Note: the PDK is modified. The flow below ran on ASAP7 with modified .lib files, in which the cells' delays, pin capacitances and power were randomly rescaled. The results are therefore not those of the original ASAP7. The other PDK files (.lef, .gds, wire RC) are unchanged.

===== src/rtl/dm_arbiter.sv =====
// -----------------------------------------------------------------------------
// dm_arbiter
//
// Two-master arbiter and access sequencer for the single-ported data memory.
// Master 0 is the CPU load/store port, master 1 a secondary requester (DMA or
// debug). One word transaction is granted at a time with round-robin priority
// on ties. Each legal access holds the memory for WAIT+1 cycles. Misaligned or
// out-of-range addresses never reach the memory. Instead they complete one
// cycle after the grant with the err flag set.
//
// State table:
//   S_IDLE   | no transaction; arbitrate and address-check on the next edge
//   S_ACCESS | memory driven from latched regs; cnt counts down wait states
//   S_RESP   | ready/err/rdata pulse visible to the granted master
//
// Ports:
//   clk, reset            system clock, synchronous active-high reset
//   m0_* / m1_*           per-master request (req, we, addr, wdata) and
//                         response (ready, err, rdata) channels
//   mem_addr/wdata/we     DM access, word address with [1:0] forced to 00
//   mem_rdata             DM combinational read data
//   busy                  high whenever a transaction is in flight
// -----------------------------------------------------------------------------
module dm_arbiter #(
  parameter int unsigned WAIT     = 1,
  parameter logic [31:0] DM_START = 32'h0000_0000,
  parameter logic [31:0] DM_END   = 32'h0000_2ffc
) (
  input  logic        clk,
  input  logic        reset,
  input  logic        m0_req,
  input  logic        m0_we,
  input  logic [31:0] m0_addr,
  input  logic [31:0] m0_wdata,
  output logic        m0_ready,
  output logic        m0_err,
  output logic [31:0] m0_rdata,
  input  logic        m1_req,
  input  logic        m1_we,
  input  logic [31:0] m1_addr,
  input  logic [31:0] m1_wdata,
  output logic        m1_ready,
  output logic        m1_err,
  output logic [31:0] m1_rdata,
  output logic [31:0] mem_addr,
  output logic [31:0] mem_wdata,
  output logic        mem_we,
  input  logic [31:0] mem_rdata,
  output logic        busy
);

  localparam logic [3:0]  WAIT_CNT = 4'(WAIT);
  // Range check as a single unsigned compare: addr lies in [START, END]
  // exactly when (addr - START) mod 2^32 <= END - START.
  localparam logic [31:0] DM_SPAN  = DM_END - DM_START;

  typedef enum logic [1:0] {
    S_IDLE   = 2'd0,
    S_ACCESS = 2'd1,
    S_RESP   = 2'd2
  } state_t;

  state_t      r_state;
  logic        r_last;
  logic [3:0]  r_cnt;
  logic        r_id;
  logic        r_we;
  logic [31:2] r_addr;
  logic [31:0] r_wdata;
  logic        r_m0_ready;
  logic        r_m0_err;
  logic [31:0] r_m0_rdata;
  logic        r_m1_ready;
  logic        r_m1_err;
  logic [31:0] r_m1_rdata;

  logic        w_any_req;
  logic        w_grant;
  logic        w_sel_we;
  logic [31:0] w_sel_addr;
  logic [31:0] w_sel_wdata;
  logic        w_addr_err;
  logic        w_final;

  assign w_any_req   = m0_req | m1_req;
  // On a tie the master that was not granted last wins.
  assign w_grant     = (m0_req && m1_req) ? ~r_last : m1_req;
  assign w_sel_we    = w_grant ? m1_we    : m0_we;
  assign w_sel_addr  = w_grant ? m1_addr  : m0_addr;
  assign w_sel_wdata = w_grant ? m1_wdata : m0_wdata;
  assign w_addr_err  = (w_sel_addr[1:0] != 2'b00) ||
                       ((w_sel_addr - DM_START) > DM_SPAN);
  assign w_final     = (r_state == S_ACCESS) && (r_cnt == 4'd0);

  always_ff @(posedge clk) begin
    if (reset) begin
      r_state    <= S_IDLE;
      r_last     <= 1'b1;
      r_cnt      <= 4'd0;
      r_id       <= 1'b0;
      r_we       <= 1'b0;
      r_addr     <= '0;
      r_wdata    <= '0;
      r_m0_ready <= 1'b0;
      r_m0_err   <= 1'b0;
      r_m0_rdata <= '0;
      r_m1_ready <= 1'b0;
      r_m1_err   <= 1'b0;
      r_m1_rdata <= '0;
    end else begin
      // Response outputs are single-cycle pulses.
      r_m0_ready <= 1'b0;
      r_m0_err   <= 1'b0;
      r_m0_rdata <= '0;
      r_m1_ready <= 1'b0;
      r_m1_err   <= 1'b0;
      r_m1_rdata <= '0;
      case (r_state)
        S_IDLE: begin
          if (w_any_req) begin
            r_id    <= w_grant;
            r_last  <= w_grant;
            r_we    <= w_sel_we;
            r_addr  <= w_sel_addr[31:2];
            r_wdata <= w_sel_wdata;
            if (w_addr_err) begin
              // Bad address: skip the memory and respond next cycle.
              r_state <= S_RESP;
              if (w_grant) begin
                r_m1_ready <= 1'b1;
                r_m1_err   <= 1'b1;
              end else begin
                r_m0_ready <= 1'b1;
                r_m0_err   <= 1'b1;
              end
            end else begin
              r_cnt   <= WAIT_CNT;
              r_state <= S_ACCESS;
            end
          end
        end
        S_ACCESS: begin
          if (r_cnt != 4'd0) begin
            r_cnt <= r_cnt - 4'd1;
          end else begin
            // Final access edge: write commits via mem_we, reads are captured.
            r_state <= S_RESP;
            if (r_id) begin
              r_m1_ready <= 1'b1;
              r_m1_rdata <= r_we ? 32'd0 : mem_rdata;
            end else begin
              r_m0_ready <= 1'b1;
              r_m0_rdata <= r_we ? 32'd0 : mem_rdata;
            end
          end
        end
        S_RESP: begin
          r_state <= S_IDLE;
        end
        default: begin
          r_state <= S_IDLE;
        end
      endcase
    end
  end

  assign m0_ready  = r_m0_ready;
  assign m0_err    = r_m0_err;
  assign m0_rdata  = r_m0_rdata;
  assign m1_ready  = r_m1_ready;
  assign m1_err    = r_m1_err;
  assign m1_rdata  = r_m1_rdata;
  assign mem_addr  = {r_addr, 2'b00};
  assign mem_wdata = r_wdata;
  // Gated by reset so an aborted write never reaches the memory.
  assign mem_we    = w_final && r_we && !reset;
  assign busy      = (r_state != S_IDLE);

endmodule


===== config.mk =====
export PLATFORM = asap7
export DESIGN_NAME = dm_arbiter
export DESIGN_NICKNAME = d
export VERILOG_FILES = /design/src/rtl/dm_arbiter.sv
export SDC_FILE = /design/constraint.sdc
export NUM_CORES = 1
export LEC_CHECK = 0
export BUFFER_PORTS_ARGS = -buffer_cell BUFx4_ASAP7_75t_R
export CAP_MARGIN = 10
export CORE_AREA = 2 2 15.9 14.7
export CORNER = WC
export DETAILED_ROUTE_END_ITERATION = 6
export DIE_AREA = 0 0 17.9 16.7
export GPL_TIMING_DRIVEN = 1
export HOLD_SLACK_MARGIN = 10.0
export PLACE_DENSITY = 0.93
export SETUP_SLACK_MARGIN = 30.0
export SLEW_MARGIN = 20
export SYNTH_ARGS = -nofsm -noshare
export SYNTH_HDL_FRONTEND = slang
export SYNTH_SLANG_ARGS = --single-unit
export WC_NLDM_LIB_FILES = /design/modified/asap7sc7p5t_AO_RVT_SS_nldm_211120.lib /design/modified/asap7sc7p5t_INVBUF_RVT_SS_nldm_220122.lib /design/modified/asap7sc7p5t_OA_RVT_SS_nldm_211120.lib /design/modified/asap7sc7p5t_SIMPLE_RVT_SS_nldm_211120.lib /design/modified/asap7sc7p5t_SEQ_RVT_SS_nldm_220123.lib

===== constraint.sdc =====
# times in ps, capacitances in fF
create_clock -name clk -period 810 [get_ports clk]
set_input_delay 40.5 -clock clk [delete_from_list [all_inputs] [get_ports clk]]
set_output_delay 40.5 -clock clk [all_outputs]
set_load 2 [all_outputs]

===== asap7_excerpts/config.mk =====
# From asap7/config.mk (excerpt)
# A value set with ?= is a default, which the design's own settings replace.
export DONT_USE_CELLS          = *x1p*_ASAP7* *xp*_ASAP7*
export DONT_USE_CELLS          += SDF* ICG*
export IO_PLACER_H             ?= M4
export IO_PLACER_V             ?= M5
export PLACE_DENSITY ?= 0.60
export MIN_ROUTING_LAYER       ?= M2
export MIN_CLK_ROUTING_LAYER   ?= M4
export MAX_ROUTING_LAYER       ?= M7

===== asap7_excerpts/tech.lef =====
# From asap7/lef/asap7_tech_1x_201209.lef (excerpt)
LAYER M2
  TYPE ROUTING ;
  DIRECTION HORIZONTAL ;
  WIDTH 0.018 ;
  PITCH 0.045 0.036 ;
END M2
LAYER M3
  TYPE ROUTING ;
  DIRECTION VERTICAL ;
  PITCH 0.036 ;
  WIDTH 0.018 ;
END M3
LAYER M4
  TYPE ROUTING ;
  DIRECTION HORIZONTAL ;
  PITCH 0.048 ;
  WIDTH 0.024 ;
END M4
LAYER M5
  TYPE ROUTING ;
  DIRECTION VERTICAL ;
  PITCH 0.048 ;
  WIDTH 0.024 ;
END M5
LAYER M6
  TYPE ROUTING ;
  DIRECTION HORIZONTAL ;
  PITCH 0.064 ;
  WIDTH 0.032 ;
END M6
LAYER M7
  TYPE ROUTING ;
  DIRECTION VERTICAL ;
  PITCH 0.064 ;
  WIDTH 0.032 ;
  TYPE ROUTING ;
  DIRECTION VERTICAL ;
END M7
# From asap7/lef/asap7sc7p5t_28_R_1x_220121a.lef (excerpt)
SITE asap7sc7p5t
  CLASS CORE ;
  SIZE 0.054 BY 0.270 ;
END asap7sc7p5t

===== asap7_excerpts/setRC.tcl =====
# From asap7/setRC.tcl (excerpt)
# Resistance in kohm and capacitance in fF, per um of wire. Final timing uses extracted values instead.
set_layer_rc -layer M2 -resistance 4.62311E-02 -capacitance 1.84542E-01
set_layer_rc -layer M3 -resistance 3.63251E-02 -capacitance 1.53955E-01
set_layer_rc -layer M4 -resistance 2.03083E-02 -capacitance 1.89434E-01
set_layer_rc -layer M5 -resistance 1.93005E-02 -capacitance 1.71593E-01
set_layer_rc -layer M6 -resistance 1.18619E-02 -capacitance 1.76146E-01
set_layer_rc -layer M7 -resistance 1.25311E-02 -capacitance 1.47030E-01
set_wire_rc -signal -resistance 3.23151E-02 -capacitance 1.73323E-01
set_wire_rc -clock -resistance 5.13971E-02 -capacitance 1.44549E-01

===== asap7_excerpts/modified/cells.lib =====
/* modified .lib: these are not the original PDK's values */
/* An excerpt, not the whole library; the values are the modified ones that the flow read. Cells:
   for some kinds of gate, the type with the most instances after synthesis of run 1. It also covers
   part of the worst setup path after synthesis of run 1. Delay tables are given for some arcs of
   that path, cut to the rows and columns near its slews and loads. Further tables are examples,
   with their first few index points only. Units and nominal conditions, the same in each file, are
   given once. Everything else is left out. */
/* /design/modified/asap7sc7p5t_AO_RVT_SS_nldm_211120.lib (modified) */
library (asap7sc7p5t_AO_RVT_SS_nldm_211120) {
  delay_model : table_lookup;
  capacitive_load_unit (1,ff);
  leakage_power_unit : "1pW";
  time_unit : "1ps";
  voltage_unit : "1V";
  nom_voltage : 0.63;
  lu_table_template (delay_template_7x7_x1) {
    variable_1 : input_net_transition;
    variable_2 : total_output_net_capacitance;
  }
  cell (AO21x1_ASAP7_75t_R) {
    area : 0.08748;
    leakage_power () {
      value : 1898.73;
    }
    pin (Y) {
      direction : output;
      function : "(A1 * A2) + (B)";
      max_capacitance : 46.08;
      timing () {
        related_pin : "A1";
        timing_sense : positive_unate;
        timing_type : combinational;
        cell_rise (delay_template_7x7_x1) {
          index_1 ("5, 10");
          index_2 ("0.72, 1.44");
          values ( \
            "28.7006, 34.8079", \
            "30.1693, 36.2802" \
          );
        }
      }
    }
    pin (A1) {
      direction : input;
      capacitance : 0.38588;
      rise_capacitance : 0.38588;
      fall_capacitance : 0.380295;
    }
    pin (A2) {
      direction : input;
      capacitance : 0.396189;
      rise_capacitance : 0.39601;
      fall_capacitance : 0.396189;
    }
    pin (B) {
      direction : input;
      capacitance : 0.396856;
      rise_capacitance : 0.394006;
      fall_capacitance : 0.396856;
    }
  }
}
/* /design/modified/asap7sc7p5t_INVBUF_RVT_SS_nldm_220122.lib (modified) */
library (asap7sc7p5t_INVBUF_RVT_SS_nldm_211120) {
  lu_table_template (delay_template_7x7_x1) {
    variable_1 : input_net_transition;
    variable_2 : total_output_net_capacitance;
  }
  power_lut_template (power_template_7x7_x1) {
    variable_1 : input_transition_time;
    variable_2 : total_output_net_capacitance;
  }
  cell (BUFx2_ASAP7_75t_R) {
    area : 0.0729;
    leakage_power () {
      value : 1659.59;
    }
    pin (Y) {
      direction : output;
      function : "A";
      max_capacitance : 92.16;
      timing () {
        related_pin : "A";
        timing_sense : positive_unate;
        timing_type : combinational;
        cell_rise (delay_template_7x7_x1) {
          index_1 ("40, 80");
          index_2 ("1.44, 2.88, 5.76, 11.52");
          values ( \
            "30.8297, 35.2766, 43.4065, 59.0357", \
            "39.3905, 43.9627, 52.1991, 67.9385" \
          );
        }
      }
      internal_power () {
        related_pin : "A";
        rise_power (power_template_7x7_x1) {
          index_1 ("5, 10, 20");
          index_2 ("1.44, 2.88");
          values ( \
            "0.0999618, 0.104515", \
            "0.0985799, 0.10298", \
            "0.0955395, 0.0992683" \
          );
        }
      }
    }
    pin (A) {
      direction : input;
      capacitance : 0.48624;
      rise_capacitance : 0.48624;
      fall_capacitance : 0.48612;
    }
  }
  cell (INVx1_ASAP7_75t_R) {
    area : 0.04374;
    leakage_power () {
      value : 1202.17;
    }
    pin (Y) {
      direction : output;
      function : "!A";
      max_capacitance : 46.08;
      timing () {
        related_pin : "A";
        timing_sense : negative_unate;
        timing_type : combinational;
        cell_rise (delay_template_7x7_x1) {
          index_1 ("20, 40, 80");
          index_2 ("0.72, 1.44, 2.88");
          values ( \
            "20.3814, 26.8386, 39.2829", \
            "27.0247, 35.9471, 49.4538", \
            "35.8181, 48.242, 66.8982" \
          );
        }
      }
    }
    pin (A) {
      direction : input;
      capacitance : 0.532465;
      rise_capacitance : 0.532465;
      fall_capacitance : 0.531863;
    }
  }
}
/* /design/modified/asap7sc7p5t_OA_RVT_SS_nldm_211120.lib (modified) */
library (asap7sc7p5t_OA_RVT_SS_nldm_211120) {
  lu_table_template (delay_template_7x7_x1) {
    variable_1 : input_net_transition;
    variable_2 : total_output_net_capacitance;
  }
  cell (OA211x2_ASAP7_75t_R) {
    area : 0.11664;
    leakage_power () {
      value : 3905.81;
    }
    pin (Y) {
      direction : output;
      function : "(A1 * B * C) + (A2 * B * C)";
      max_capacitance : 92.16;
      timing () {
        related_pin : "A1";
        timing_sense : positive_unate;
        timing_type : combinational;
        cell_rise (delay_template_7x7_x1) {
          index_1 ("5, 10");
          index_2 ("1.44, 2.88");
          values ( \
            "29.1321, 34.156", \
            "30.2005, 35.212" \
          );
        }
      }
    }
    pin (A1) {
      direction : input;
      capacitance : 0.398216;
      rise_capacitance : 0.396048;
      fall_capacitance : 0.398216;
    }
    pin (A2) {
      direction : input;
      capacitance : 0.423635;
      rise_capacitance : 0.423635;
      fall_capacitance : 0.423239;
    }
    pin (B) {
      direction : input;
      capacitance : 0.321149;
      rise_capacitance : 0.321149;
      fall_capacitance : 0.316743;
    }
    pin (C) {
      direction : input;
      capacitance : 0.330137;
      rise_capacitance : 0.330137;
      fall_capacitance : 0.324077;
    }
  }
}
/* /design/modified/asap7sc7p5t_SIMPLE_RVT_SS_nldm_211120.lib (modified) */
library (asap7sc7p5t_SIMPLE_RVT_SS_nldm_211120) {
  lu_table_template (delay_template_7x7_x1) {
    variable_1 : input_net_transition;
    variable_2 : total_output_net_capacitance;
  }
  power_lut_template (power_template_7x7_x1) {
    variable_1 : input_transition_time;
    variable_2 : total_output_net_capacitance;
  }
  cell (AND2x2_ASAP7_75t_R) {
    area : 0.08748;
    leakage_power () {
      value : 2416.55;
    }
    pin (Y) {
      direction : output;
      function : "(A * B)";
      max_capacitance : 92.16;
      internal_power () {
        related_pin : "B";
        rise_power (power_template_7x7_x1) {
          index_1 ("5, 10, 20");
          index_2 ("1.44, 2.88");
          values ( \
            "0.123575, 0.128959", \
            "0.122063, 0.127091", \
            "0.118903, 0.12356" \
          );
        }
      }
    }
    pin (A) {
      direction : input;
      capacitance : 0.402746;
      rise_capacitance : 0.402746;
      fall_capacitance : 0.393439;
    }
    pin (B) {
      direction : input;
      capacitance : 0.441349;
      rise_capacitance : 0.440899;
      fall_capacitance : 0.441349;
    }
  }
  cell (AND3x1_ASAP7_75t_R) {
    area : 0.08748;
    pin (Y) {
      direction : output;
      function : "(A * B * C)";
      max_capacitance : 46.08;
      timing () {
        related_pin : "C";
        timing_sense : positive_unate;
        timing_type : combinational;
        cell_rise (delay_template_7x7_x1) {
          index_1 ("20, 40");
          index_2 ("0.72, 1.44, 2.88");
          values ( \
            "29.5921, 34.2295, 42.3211", \
            "32.5747, 37.2301, 45.3051" \
          );
        }
      }
    }
    pin (A) {
      direction : input;
      capacitance : 0.493801;
      rise_capacitance : 0.492341;
      fall_capacitance : 0.493801;
    }
    pin (B) {
      direction : input;
      capacitance : 0.46002;
      rise_capacitance : 0.46002;
      fall_capacitance : 0.451786;
    }
    pin (C) {
      direction : input;
      capacitance : 0.459309;
      rise_capacitance : 0.459309;
      fall_capacitance : 0.449483;
    }
  }
  cell (NAND2x1_ASAP7_75t_R) {
    area : 0.08748;
    leakage_power () {
      value : 917.91;
    }
    pin (Y) {
      direction : output;
      function : "(!A) + (!B)";
      max_capacitance : 46.08;
    }
    pin (A) {
      direction : input;
      capacitance : 0.961895;
      rise_capacitance : 0.961895;
      fall_capacitance : 0.928117;
    }
    pin (B) {
      direction : input;
      capacitance : 0.961422;
      rise_capacitance : 0.961326;
      fall_capacitance : 0.961422;
    }
  }
  cell (NAND3x1_ASAP7_75t_R) {
    area : 0.16038;
    pin (Y) {
      direction : output;
      function : "(!A) + (!B) + (!C)";
      max_capacitance : 46.08;
      timing () {
        related_pin : "C";
        timing_sense : negative_unate;
        timing_type : combinational;
        cell_fall (delay_template_7x7_x1) {
          index_1 ("20, 40");
          index_2 ("2.88, 5.76");
          values ( \
            "28.6141, 42.2762", \
            "33.2671, 47.0804" \
          );
        }
      }
    }
    pin (A) {
      direction : input;
      capacitance : 1.25351;
      rise_capacitance : 1.25237;
      fall_capacitance : 1.25351;
    }
    pin (B) {
      direction : input;
      capacitance : 1.21795;
      rise_capacitance : 1.21795;
      fall_capacitance : 1.17235;
    }
    pin (C) {
      direction : input;
      capacitance : 1.16405;
      rise_capacitance : 1.16405;
      fall_capacitance : 1.10951;
    }
  }
  cell (NOR2x1_ASAP7_75t_R) {
    area : 0.08748;
    leakage_power () {
      value : 1244.33;
    }
    pin (Y) {
      direction : output;
      function : "(!A * !B)";
      max_capacitance : 46.08;
      timing () {
        related_pin : "B";
        timing_sense : negative_unate;
        timing_type : combinational;
        cell_rise (delay_template_7x7_x1) {
          index_1 ("20, 40");
          index_2 ("1.44, 2.88");
          values ( \
            "19.9723, 28.7838", \
            "25.2502, 34.7427" \
          );
        }
      }
    }
    pin (A) {
      direction : input;
      capacitance : 0.846185;
      rise_capacitance : 0.821783;
      fall_capacitance : 0.846185;
    }
    pin (B) {
      direction : input;
      capacitance : 0.860089;
      rise_capacitance : 0.860089;
      fall_capacitance : 0.858538;
    }
  }
  cell (OR2x2_ASAP7_75t_R) {
    area : 0.08748;
    pin (Y) {
      direction : output;
      function : "(A) + (B)";
      max_capacitance : 92.16;
      timing () {
        related_pin : "B";
        timing_sense : positive_unate;
        timing_type : combinational;
        cell_fall (delay_template_7x7_x1) {
          index_1 ("40, 80");
          index_2 ("1.44, 2.88");
          values ( \
            "41.8837, 46.7131", \
            "51.0862, 56.1317" \
          );
        }
      }
    }
    pin (A) {
      direction : input;
      capacitance : 0.506146;
      rise_capacitance : 0.497168;
      fall_capacitance : 0.506146;
    }
    pin (B) {
      direction : input;
      capacitance : 0.520898;
      rise_capacitance : 0.520898;
      fall_capacitance : 0.519822;
    }
  }
  cell (OR3x1_ASAP7_75t_R) {
    area : 0.08748;
    leakage_power () {
      value : 1886.73;
    }
    pin (Y) {
      direction : output;
      function : "(A) + (B) + (C)";
      max_capacitance : 46.08;
    }
    pin (A) {
      direction : input;
      capacitance : 0.587622;
      rise_capacitance : 0.587622;
      fall_capacitance : 0.58683;
    }
    pin (B) {
      direction : input;
      capacitance : 0.546666;
      rise_capacitance : 0.539611;
      fall_capacitance : 0.546666;
    }
    pin (C) {
      direction : input;
      capacitance : 0.547224;
      rise_capacitance : 0.537664;
      fall_capacitance : 0.547224;
    }
  }
  cell (TIELOx1_ASAP7_75t_R) {
    area : 0.04374;
    leakage_power () {
      value : 1.82332;
    }
    pin (L) {
      direction : output;
      function : "0";
    }
  }
  cell (XNOR2x2_ASAP7_75t_R) {
    area : 0.16038;
    leakage_power () {
      value : 3476.76;
    }
    pin (Y) {
      direction : output;
      function : "(A * B) + (!A * !B)";
      max_capacitance : 92.16;
      timing () {
        related_pin : "A";
        timing_sense : positive_unate;
        timing_type : combinational;
        when : "B";
        cell_rise (delay_template_7x7_x1) {
          index_1 ("5, 10");
          index_2 ("1.44, 2.88");
          values ( \
            "30.2923, 35.8828", \
            "31.5495, 37.1419" \
          );
        }
      }
    }
    pin (A) {
      direction : input;
      capacitance : 0.811972;
      rise_capacitance : 0.811239;
      fall_capacitance : 0.811972;
    }
    pin (B) {
      direction : input;
      capacitance : 0.772912;
      rise_capacitance : 0.772912;
      fall_capacitance : 0.696283;
    }
  }
}
/* /design/modified/asap7sc7p5t_SEQ_RVT_SS_nldm_220123.lib (modified) */
library (asap7sc7p5t_SEQ_RVT_SS_nldm_220123) {
  lu_table_template (delay_template_7x7) {
    variable_1 : input_net_transition;
    variable_2 : total_output_net_capacitance;
  }
  power_lut_template (passive_power_template_7x1) {
    variable_1 : input_transition_time;
  }
  cell (DFFHQNx1_ASAP7_75t_R) {
    area : 0.2916;
    leakage_power () {
      value : 3935.3;
    }
    pin (QN) {
      direction : output;
      function : "IQN";
      max_capacitance : 46.08;
      timing () {
        related_pin : "CLK";
        timing_sense : non_unate;
        timing_type : rising_edge;
        cell_fall (delay_template_7x7) {
          index_1 ("5, 10");
          index_2 ("0.72, 1.44");
          values ( \
            "81.3531, 91.1568", \
            "83.4923, 93.2909" \
          );
        }
      }
    }
    pin (CLK) {
      direction : input;
      capacitance : 0.424306;
      rise_capacitance : 0.424239;
      fall_capacitance : 0.424306;
      internal_power () {
        when : "(!D * !QN)";
        fall_power (passive_power_template_7x1) {
          index_1 ("5, 10");
          values ( \
            "0.550588, 0.548023" \
          );
        }
      }
    }
    pin (D) {
      direction : input;
      capacitance : 0.49849;
      rise_capacitance : 0.49849;
      fall_capacitance : 0.492724;
    }
    ff (IQN,IQNN) {
      clocked_on : "CLK";
      next_state : "!D";
    }
  }
}

The following results are with the modified .lib, not the original.
======== The excerpt's cells in the synthesized netlist of run 1 ========
instances and area
  cell                           number  area (sq um)
  DFFHQNx1                       139     40.532
  INVx1                          137     5.992
  AND2x2                         130     11.372
  BUFx2                          113     8.238
  OA211x2                        68      7.932
  AND3x1                         67      5.861
  OR3x1                          65      5.686
  AO21x1                         9       0.787
  NAND2x1                        7       0.612
  NOR2x1                         6       0.525
  NAND3x1                        1       0.160
  XNOR2x2                        1       0.160
  OR2x2                          1       0.087
  TIELOx1                        1       0.044
  types not in the excerpt (14)  35      3.805
  total                          780     91.796

======== Cell delays on the worst setup path before layout of run 1 ========
Ideal clock, no wire load.
start of the path
  path kind ............................... flip-flop to flip-flop
  clock arrival at the launching flip-flop .. 0.0 ps
arcs
  cell      timing arc  transitions  input slew (ps)  fanout  load (fF)  arc delay (ps)  arrival at the output (ps)
  DFFHQNx1  CLK->QN     rise->fall   0.0              3       1.26       86.5            86.5
  INVx1     A->Y        fall->rise   44.5             3       1.86       41.5            128.0
  AND2x2    B->Y        rise->rise   50.7             4       3.25       38.4            166.4
  NAND3x1   C->Y        rise->fall   25.5             4       3.01       30.5            196.9
  OR2x2     B->Y        fall->fall   48.9             3       2.58       47.8            244.7
  NOR2x1    B->Y        fall->rise   22.2             5       2.38       26.3            271.0
  BUFx2     A->Y        rise->rise   43.6             10      4.59       40.9            311.9
  AND3x1    C->Y        rise->rise   32.5             1       0.50       30.0            341.9
end of the path
  arrival time ............................ 341.9 ps
  data required time ...................... 776.5 ps
  setup slack ............................. 434.5 ps

The following results are with the modified .lib, not the original.
==> impl_metrics.env, run 1 <==
export IMPL_hpwl_mm=1.99
export IMPL_drv_cap=0
export IMPL_grt_pass1_wl_mm=4.36
export IMPL_clock_root_buffer="BUFx4"
export IMPL_post_route_cell_area_sq_um=135
export IMPL_fmax_mhz=2120
export IMPL_cts_resized=0
export IMPL_synthTopCellsByArea="DFFHQNx1, AND2x2, BUFx2"
export IMPL_io_buffers=297
export IMPL_power_leakage_nw=2230
export IMPL_wl_mm=2.93
export IMPL_setup_tns_ps=0
export IMPL_r2r_slack_ps=370
export IMPL_cp_max_fo=4
export IMPL_rows=46
export IMPL_final_cell_mix="BUFx4, DFFHQNx1, INVx1, BUFx2, AND2x2"
export IMPL_area_growth_pct=47.1
export IMPL_antenna_left=0
export IMPL_skew_ps=7.68
export IMPL_ios=300
export IMPL_antenna_cells=0
export IMPL_outcome="finished clean"
export IMPL_grt_overflow_total=0
export IMPL_clockBufferDepth=2
export IMPL_clock_latency_ps=100
export IMPL_layout_nets=1285
export IMPL_initialDrtViolationCount=230
export IMPL_die_w_um=17.9
export IMPL_cts_num_sinks=139
export IMPL_die_y_um=16.7
export IMPL_yosysUniqueCellTypes=28
export IMPL_htree_levels=4
export IMPL_finalCriticalPeriod_ps=473
export IMPL_syn_area_sq_um=91.8
export IMPL_fin_cells=1224
export IMPL_place_area_sq_um=117
export IMPL_start_util=0.535
export IMPL_avgSynthCellArea_sq_um=0.118
export IMPL_place_congestion=0.572
export IMPL_yosys_register_bits=139
export IMPL_cts_buffers=17
export IMPL_ys_seq_area_frac=0.442
export IMPL_clk_pin_slew_ps=19
export IMPL_placed_cells=1059
export IMPL_synth_top_area_share=0.442
export IMPL_vias=8042
export IMPL_start_kind="register"
export IMPL_totalPowerFinal_w=0.000450
export IMPL_setup_viol=0
export IMPL_drt_first_pass_iters=4
export IMPL_grt_max_degree=65
export IMPL_critical_path_class="reg -> out"
export IMPL_cp_required_ps=770
export IMPL_fin_crit_sh=0.584
export IMPL_grt_pass1_vias=7756
export IMPL_drc=0
export IMPL_dieArea_sq_um=299
export IMPL_synth_flop_cell="DFFHQNx1"
export IMPL_synth_async_sr_flop_share=0
export IMPL_worstMarginPinSlew_ps=252
export IMPL_arrival_ps=432
export IMPL_ir_worst_vdd_v=0.00139
export IMPL_cp_end_kind="primary output"
export IMPL_tritoncts="done"
export IMPL_finalHoldViolations=0
export IMPL_core_area_sq_um=172
export IMPL_slew_violations=0
export IMPL_grt_usage=0.116
export IMPL_relSlewSlack=0.212
export IMPL_viasPerCell=6.57
export IMPL_hold_path_class="in -> reg"
export IMPL_drive_gt1_frac=0.601
export IMPL_synth_warnings=1
export IMPL_p_per_area_mw_per_mm2=3340
export IMPL_rsz0062_at_grt="no"
export IMPL_synth_largest_area_cell="DFFHQNx1"
export IMPL_syn_inst=780
export IMPL_routedWlPerCell_um=2.39
export IMPL_layout_commonest_cell="BUFx4"
-- cell usage after synthesis, types with 2 or more instances --
library cell / number
AND2x2: 130
AND3x1: 67
AO21x1: 9
AO32x1: 2
AOI21x1: 2
BUFx2: 113
BUFx3: 4
DFFHQNx1: 139
INVx1: 137
NAND2x1: 7
NOR2x1: 6
OA211x2: 68
OA21x2: 5
OAI21x1: 4
OR3x1: 65
OR4x1: 10
-- cells by family after synthesis --
family / synth area share
AO/OA/AOI/OAI: 0.115
XOR/XNOR: 0.00175
buffers and inverters: 0.162
flip-flops: 0.442
other: 0.000476
AND/OR/NAND/NOR: 0.279
-- flip-flops by register name, summed over array words and instances, names as in the netlist --
signal     count
r_we           1
mem_wdata     32
r_cnt          4
r_addr        30
r_id           1
m1_rdata      32
m1_err         1
m0_err         1
r_state        2
m1_ready       1
r_last         1
m0_rdata      32
m0_ready       1
-- final cells by class --
cell class	count	area, sq um
multi-input cells	383	36.3
inverters	138	6.08
fillers	703	36.7
flip-flops and latches	139	40.6
tie cells	2	0.0875
well taps	92	2.68
clock inverters	13	3.91
repair buffers	438	41.1
clock buffers	19	4.24
-- worst max-delay path, cell delays in order, from the launching register on --
cell	delay, ps
DFFHQNx1	97
INVx1	40
AND2x2	39
NAND3x1	51
OR2x2	50
NOR2x1	17
BUFx4	38
-- routing by layer --
layer	GRT usage	part of all wire	wire length, um
M2	0.200	0.30	866
M3	0.221	0.45	1320
M4	0.0780	0.15	443
M5	0.0742	0.10	300
M6	0	0	0
M7	0	0	0
-- report_power, final --
group	total, W	internal [W]	switching (W)
sequential	0.000212	0.000209	0.00000256
combinational	0.0000807	0.0000454	0.0000337
clock	0.000158	0.0000791	0.0000786
-- repair_timing --
action | CTS | global route
hold buffers | 131 | 0
hold endpoints to repair | 69 | 0
setup buffers | 0 | 0
-- path summary, 6_finish.rpt --
path / depth (start not counted) / endpoint / start
min: 3 / r_last$_SDFFE_PP1P_ / m0_req
max reg2reg: 8 / m0_rdata[2]$_SDFF_PP0_ / r_state[0]$_SDFFE_PP0P_
max: 6 / mem_we / r_state[0]$_SDFFE_PP0P_
min reg2reg: 2 / r_cnt[3]$_SDFFE_PP0P_ / r_cnt[3]$_SDFFE_PP0P_
-- per-stage QoR --
stage | hold WS, ps | setup WS (ps) | utilization
global route | 10.6 | 321 | 0.786
global placement | 68.3 | 364 | 0.679
floorplan | 30.3 | 435 | -
CTS | 13.7 | 342 | 0.785
detailed placement | 68.8 | 359 | 0.681
finish | 13.6 | 337 | 0.786
No activity file was read; power rests on OpenSTA's default activity.
==> run 2: changes to the inputs <==
--- a/config.mk
+++ b/config.mk
@@ -7,13 +7,13 @@
 export LEC_CHECK = 0
 export BUFFER_PORTS_ARGS = -buffer_cell BUFx4_ASAP7_75t_R
 export CAP_MARGIN = 10
-export CORE_AREA = 2 2 15.9 14.7
+export CORE_AREA = 2 2 16.4 15.2
 export CORNER = WC
 export DETAILED_ROUTE_END_ITERATION = 6
-export DIE_AREA = 0 0 17.9 16.7
+export DIE_AREA = 0 0 18.4 17.2
 export GPL_TIMING_DRIVEN = 1
 export HOLD_SLACK_MARGIN = 10.0
-export PLACE_DENSITY = 0.93
+export PLACE_DENSITY = 0.88
 export SETUP_SLACK_MARGIN = 30.0
 export SLEW_MARGIN = 20
 export SYNTH_ARGS = -nofsm -noshare
==> constraint.sdc (replaced) <==
# times in ps, capacitances in fF
create_clock -name clk -period 495 [get_ports clk]
set_input_delay 24.75 -clock clk [delete_from_list [all_inputs] [get_ports clk]]
set_output_delay 24.75 -clock clk [all_outputs]
set_load 2 [all_outputs]
The following results are with the modified .lib, not the original.
==> run 2 against run 1 <==
  * Worst setup slack worse by 280 ps
  * Wire length rose by 3.4%
  * Final area up 4.0%
  * Largest cell class unchanged
==> impl_metrics.env, run 2 (synthesis gave the netlist of run 1 again) <==
export IMPL_drt_first_pass_iters=4
export IMPL_clockBufferDepth=2
export IMPL_cts_num_sinks=139
export IMPL_post_route_cell_area_sq_um=140
export IMPL_cts_buffers=17
export IMPL_dieArea_sq_um=316
export IMPL_clock_root_buffer="BUFx4"
export IMPL_rsz0062_at_grt="no"
export IMPL_slew_violations=0
export IMPL_setup_viol=0
export IMPL_start_kind="register"
export IMPL_setup_tns_ps=0
export IMPL_initialDrtViolationCount=173
export IMPL_drc=0
export IMPL_arrival_ps=415
export IMPL_grt_max_degree=56
export IMPL_rows=48
export IMPL_place_area_sq_um=117
export IMPL_worstMarginPinSlew_ps=206
export IMPL_antenna_left=0
export IMPL_vias=8270
export IMPL_grt_overflow_total=0
export IMPL_layout_commonest_cell="BUFx4"
export IMPL_final_cell_mix="BUFx4, BUFx2, DFFHQNx1, INVx1, AND2x2"
export IMPL_antenna_cells=0
export IMPL_wl_mm=3.03
export IMPL_p_per_area_mw_per_mm2=5280
export IMPL_die_w_um=18.4
export IMPL_finalHoldViolations=0
export IMPL_clk_pin_slew_ps=22
export IMPL_tritoncts="done"
export IMPL_ios=300
export IMPL_power_leakage_nw=2290
export IMPL_fin_crit_sh=0.889
export IMPL_start_util=0.495
export IMPL_grt_usage=0.110
export IMPL_outcome="finished clean"
export IMPL_critical_path_class="reg -> out"
export IMPL_cp_end_kind="primary output"
export IMPL_hold_path_class="in -> reg"
export IMPL_cp_required_ps=470
export IMPL_ir_worst_vdd_v=0.00235
export IMPL_htree_levels=4
export IMPL_layout_nets=1359
export IMPL_drive_gt1_frac=0.627
export IMPL_io_buffers=297
export IMPL_area_growth_pct=53.0
export IMPL_core_area_sq_um=185
export IMPL_skew_ps=7.57
export IMPL_drv_cap=0
export IMPL_relSlewSlack=0.358
export IMPL_hpwl_mm=1.99
export IMPL_grt_pass1_wl_mm=4.38
export IMPL_clock_latency_ps=101
export IMPL_viasPerCell=6.35
export IMPL_die_y_um=17.2
export IMPL_cp_max_fo=4
export IMPL_finalCriticalPeriod_ps=440
export IMPL_routedWlPerCell_um=2.33
export IMPL_grt_pass1_vias=7908
export IMPL_fmax_mhz=2270
export IMPL_place_congestion=0.591
run 2: cell count changes in the layout (fill, tap and decap cells not counted), sizes merged:
cell  previous run  this run
BUF            457       531
run 2: layer usage:
metal,routed length [um],track usage,part of all wire
M4,419,0.0727,0.14
M7,0,0,0
M5,293,0.0701,0.097
M3,1420,0.215,0.47
M2,899,0.185,0.30
M6,0,0,0
run 2: path summary, 6_finish.rpt:
kind	start	to	slack, ps	depth (start not counted)
setup / recovery	r_state[0]$_SDFFE_PP0P_	mem_we	55	6
hold / removal	m0_addr[4]	r_addr[4]$_SDFFE_PP0P_	13	4
setup reg to reg	r_state[1]$_SDFFE_PP0P_	mem_wdata[17]$_SDFFE_PP0P_	61	7
hold reg to reg	mem_wdata[30]$_SDFFE_PP0P_	mem_wdata[30]$_SDFFE_PP0P_	118	2
run 2: metrics by stage:
step	total power (W)	std cells	hold slack, ps	utilization	setup WS, ps
floorplan	0.000440	781	14.6	-	120
global placement	0.000476	1066	53.0	0.632	96.3
detailed placement	0.000477	1066	52.7	0.632	90.7
CTS	0.000735	1249	10.1	0.735	38.6
global route	0.000758	1302	9.85	0.757	37.4
finish	0.000741	1302	13.2	0.757	54.8
run 2: worst max-delay path, cell delays in order (launching register included):
cell and delay [ps]:
DFFHQNx1 104, INVx2 30, AND2x2 38, NAND3x2 38
OR2x2 43, NOR2x1 15, BUFx4 44
run 2: timing repair:
action                                  CTS  global route
endpoints found under the setup margin    0             1
hold buffers                            151            52
setup buffers                             0             1
resized for setup                         0             2
hold endpoints to repair                 73            38
run 2: area by class of cell:
type / count / area (sq um)
clock buffers: 19 / 4.24
inverters: 138 / 6.09
well taps: 96 / 2.80
tie cells: 2 / 0.0875
flip-flops and latches: 139 / 40.6
fillers: 750 / 45.0
repair buffers: 512 / 46.3
multi-input cells: 383 / 36.5
clock inverters: 13 / 3.85
run 2: power breakdown:
part           total, W  internal, W  switching, W
registers      0.000348     0.000342    0.00000586
clock network  0.000256     0.000129      0.000127
logic          0.000137    0.0000790     0.0000560
total          0.000741     0.000550      0.000189
==> run 3: changes to the inputs <==
==> constraint.sdc (replaced) <==
# times in ps, capacitances in fF
create_clock -name clk -period 495 [get_ports clk]
set_input_delay 24.75 -clock clk [delete_from_list [all_inputs] [get_ports clk]]
set_output_delay 24.75 -clock clk [all_outputs]
set_load 10 [all_outputs]
The following results are with the modified .lib, not the original.
==> run 3 against run 2 <==
  * Power is 3.2% higher
  * Non-clock buffer count decreased by 26
  * Die area stayed put
  * Worst setup slack worse by 1.6 ps
  * Largest cell class unchanged
  * Sequential power about the same
  * First-iteration DRC count rose by 6.4%
  * Cell count is 2.0% lower
==> impl_metrics.env, run 3 (synthesis gave the netlist of run 1 again) <==
export IMPL_fmax_mhz=2260
export IMPL_pre_cts_slack_ps=89.3
export IMPL_grt_pass1_wl_mm=4.30
export IMPL_drc=0
export IMPL_area_growth_pct=50.1
export IMPL_initialDrtViolationCount=184
export IMPL_fin_ws_ps=53.1
export IMPL_grt_max_degree=65
export IMPL_drive_gt1_frac=0.619
export IMPL_die_y_um=17.2
export IMPL_hpwl_mm=2.00
export IMPL_finalHoldViolations=0
export IMPL_grt_usage=0.108
export IMPL_hold_path_class="in -> reg"
export IMPL_ios=300
export IMPL_routedWlPerCell_um=2.30
export IMPL_clock_latency_ps=99
export IMPL_post_route_cell_area_sq_um=138
export IMPL_rsz0062_at_grt="no"
export IMPL_place_congestion=0.570
export IMPL_finalCriticalPeriod_ps=442
export IMPL_antenna_left=0
export IMPL_clk_pin_slew_ps=20
export IMPL_max_stage_delay_ps=103
export IMPL_drv_cap=0
export IMPL_final_util=0.743
export IMPL_final_cell_mix="BUFx4, BUFx2, DFFHQNx1, INVx1, AND2x2"
export IMPL_relSlewSlack=0.290
export IMPL_arrival_ps=417
export IMPL_tritoncts="done"
export IMPL_setup_viol=0
export IMPL_layout_nets=1333
export IMPL_cp_required_ps=470
export IMPL_cp_max_fo=4
export IMPL_die_w_um=18.4
export IMPL_start_util=0.495
export IMPL_dieArea_sq_um=316
export IMPL_viasPerCell=6.38
export IMPL_start_kind="register"
export IMPL_critical_path_class="reg -> out"
export IMPL_grt_pass1_vias=7895
export IMPL_layout_commonest_cell="BUFx4"
export IMPL_p_per_area_mw_per_mm2=5550
export IMPL_place_area_sq_um=117
export IMPL_antenna_cells=0
export IMPL_clockBufferDepth=2
export IMPL_clock_root_buffer="BUFx4"
export IMPL_skew_ps=6.80
export IMPL_power_leakage_nw=2260
export IMPL_drt_first_pass_iters=4
export IMPL_core_area_sq_um=185
export IMPL_wl_mm=2.94
export IMPL_slew_violations=0
export IMPL_cts_num_sinks=139
export IMPL_htree_levels=4
export IMPL_crit_chain="INVx2 > AND2x2 > NAND3x2 > OR2x2 > NOR2x1 > BUFx4"
export IMPL_worstMarginPinSlew_ps=227
export IMPL_io_buffers=297
export IMPL_rows=48
export IMPL_outcome="finished clean"
export IMPL_vias=8141
export IMPL_hold_slack_ps=13.1
export IMPL_cp_end_kind="primary output"
export IMPL_grt_overflow_total=0
export IMPL_ir_worst_vdd_v=0.00252
export IMPL_cts_buffers=17
export IMPL_setup_tns_ps=0
export IMPL_fin_crit_sh=0.893
export IMPL_slowest_stage="DFFHQNx1"
## run 3: cell types whose count changed in the layout (fill, tap and decap cells not counted), sizes merged
cell and delta:
BUF -26, CKINVDC -2, INV +2
## run 3: worst paths after layout
check / startpoint / to / slack [ps] / depth (start not counted)
setup reg to reg: r_state[1]$_SDFFE_PP0P_ / mem_wdata[9]$_SDFFE_PP0P_ / 75 / 7
hold / removal: m1_wdata[8] / mem_wdata[8]$_SDFFE_PP0P_ / 13 / 4
hold reg to reg: mem_wdata[30]$_SDFFE_PP0P_ / mem_wdata[30]$_SDFFE_PP0P_ / 117 / 2
setup / recovery: r_state[0]$_SDFFE_PP0P_ / mem_we / 53 / 6
## run 3: per-layer routing
layer | vias up | wire length [um] | global-route usage
M4 | 232 | 432 | 0.0741
M1 | 3188 | - | -
M5 | 6 | 294 | 0.0699
M3 | 649 | 1350 | 0.211
M6 | 0 | 0 | 0
M7 | - | 0 | 0
M2 | 4066 | 861 | 0.180
## run 3: critical path, delay by kind of cell, from the launching register on
kind | cells | cell delay, ps
buffers and inverters | 2 | 77
flip-flops | 1 | 103
AND/OR/NAND/NOR | 4 | 135
## run 3: stage by stage
step,power [W],std cells
2_1_floorplan,0.000480,781
3_3_place_gp,0.000517,1067
3_5_place_dp,0.000518,1067
4_1_cts,0.000761,1240
5_1_grt,0.000782,1276
6_report,0.000765,1276
## run 3: timing repair
action	4_1_cts	5_1_grt
endpoints found under the hold margin	71	26
hold buffers	141	35
setup buffers	0	1
endpoints found under the setup margin	0	1
resized for setup	0	2
## run 3: area by class of cell
class                           count  area [sq um]
Clock inverter                     13          3.40
Tie cell                            2        0.0875
Fill cell                         779          47.7
Multi-Input combinational cell    383          36.5
Clock buffer                       19          4.01
Timing Repair Buffer              486          44.4
Sequential cell                   139          40.6
Tap cell                           96          2.80
Inverter                          138          6.09
## run 3: report_power, final
part	total, W	internal (W)	switching (W)
sequential	0.000346	0.000342	0.00000410
clock	0.000242	0.000120	0.000122
combinational	0.000176	0.0000777	0.0000966
total	0.000765	0.000540	0.000223
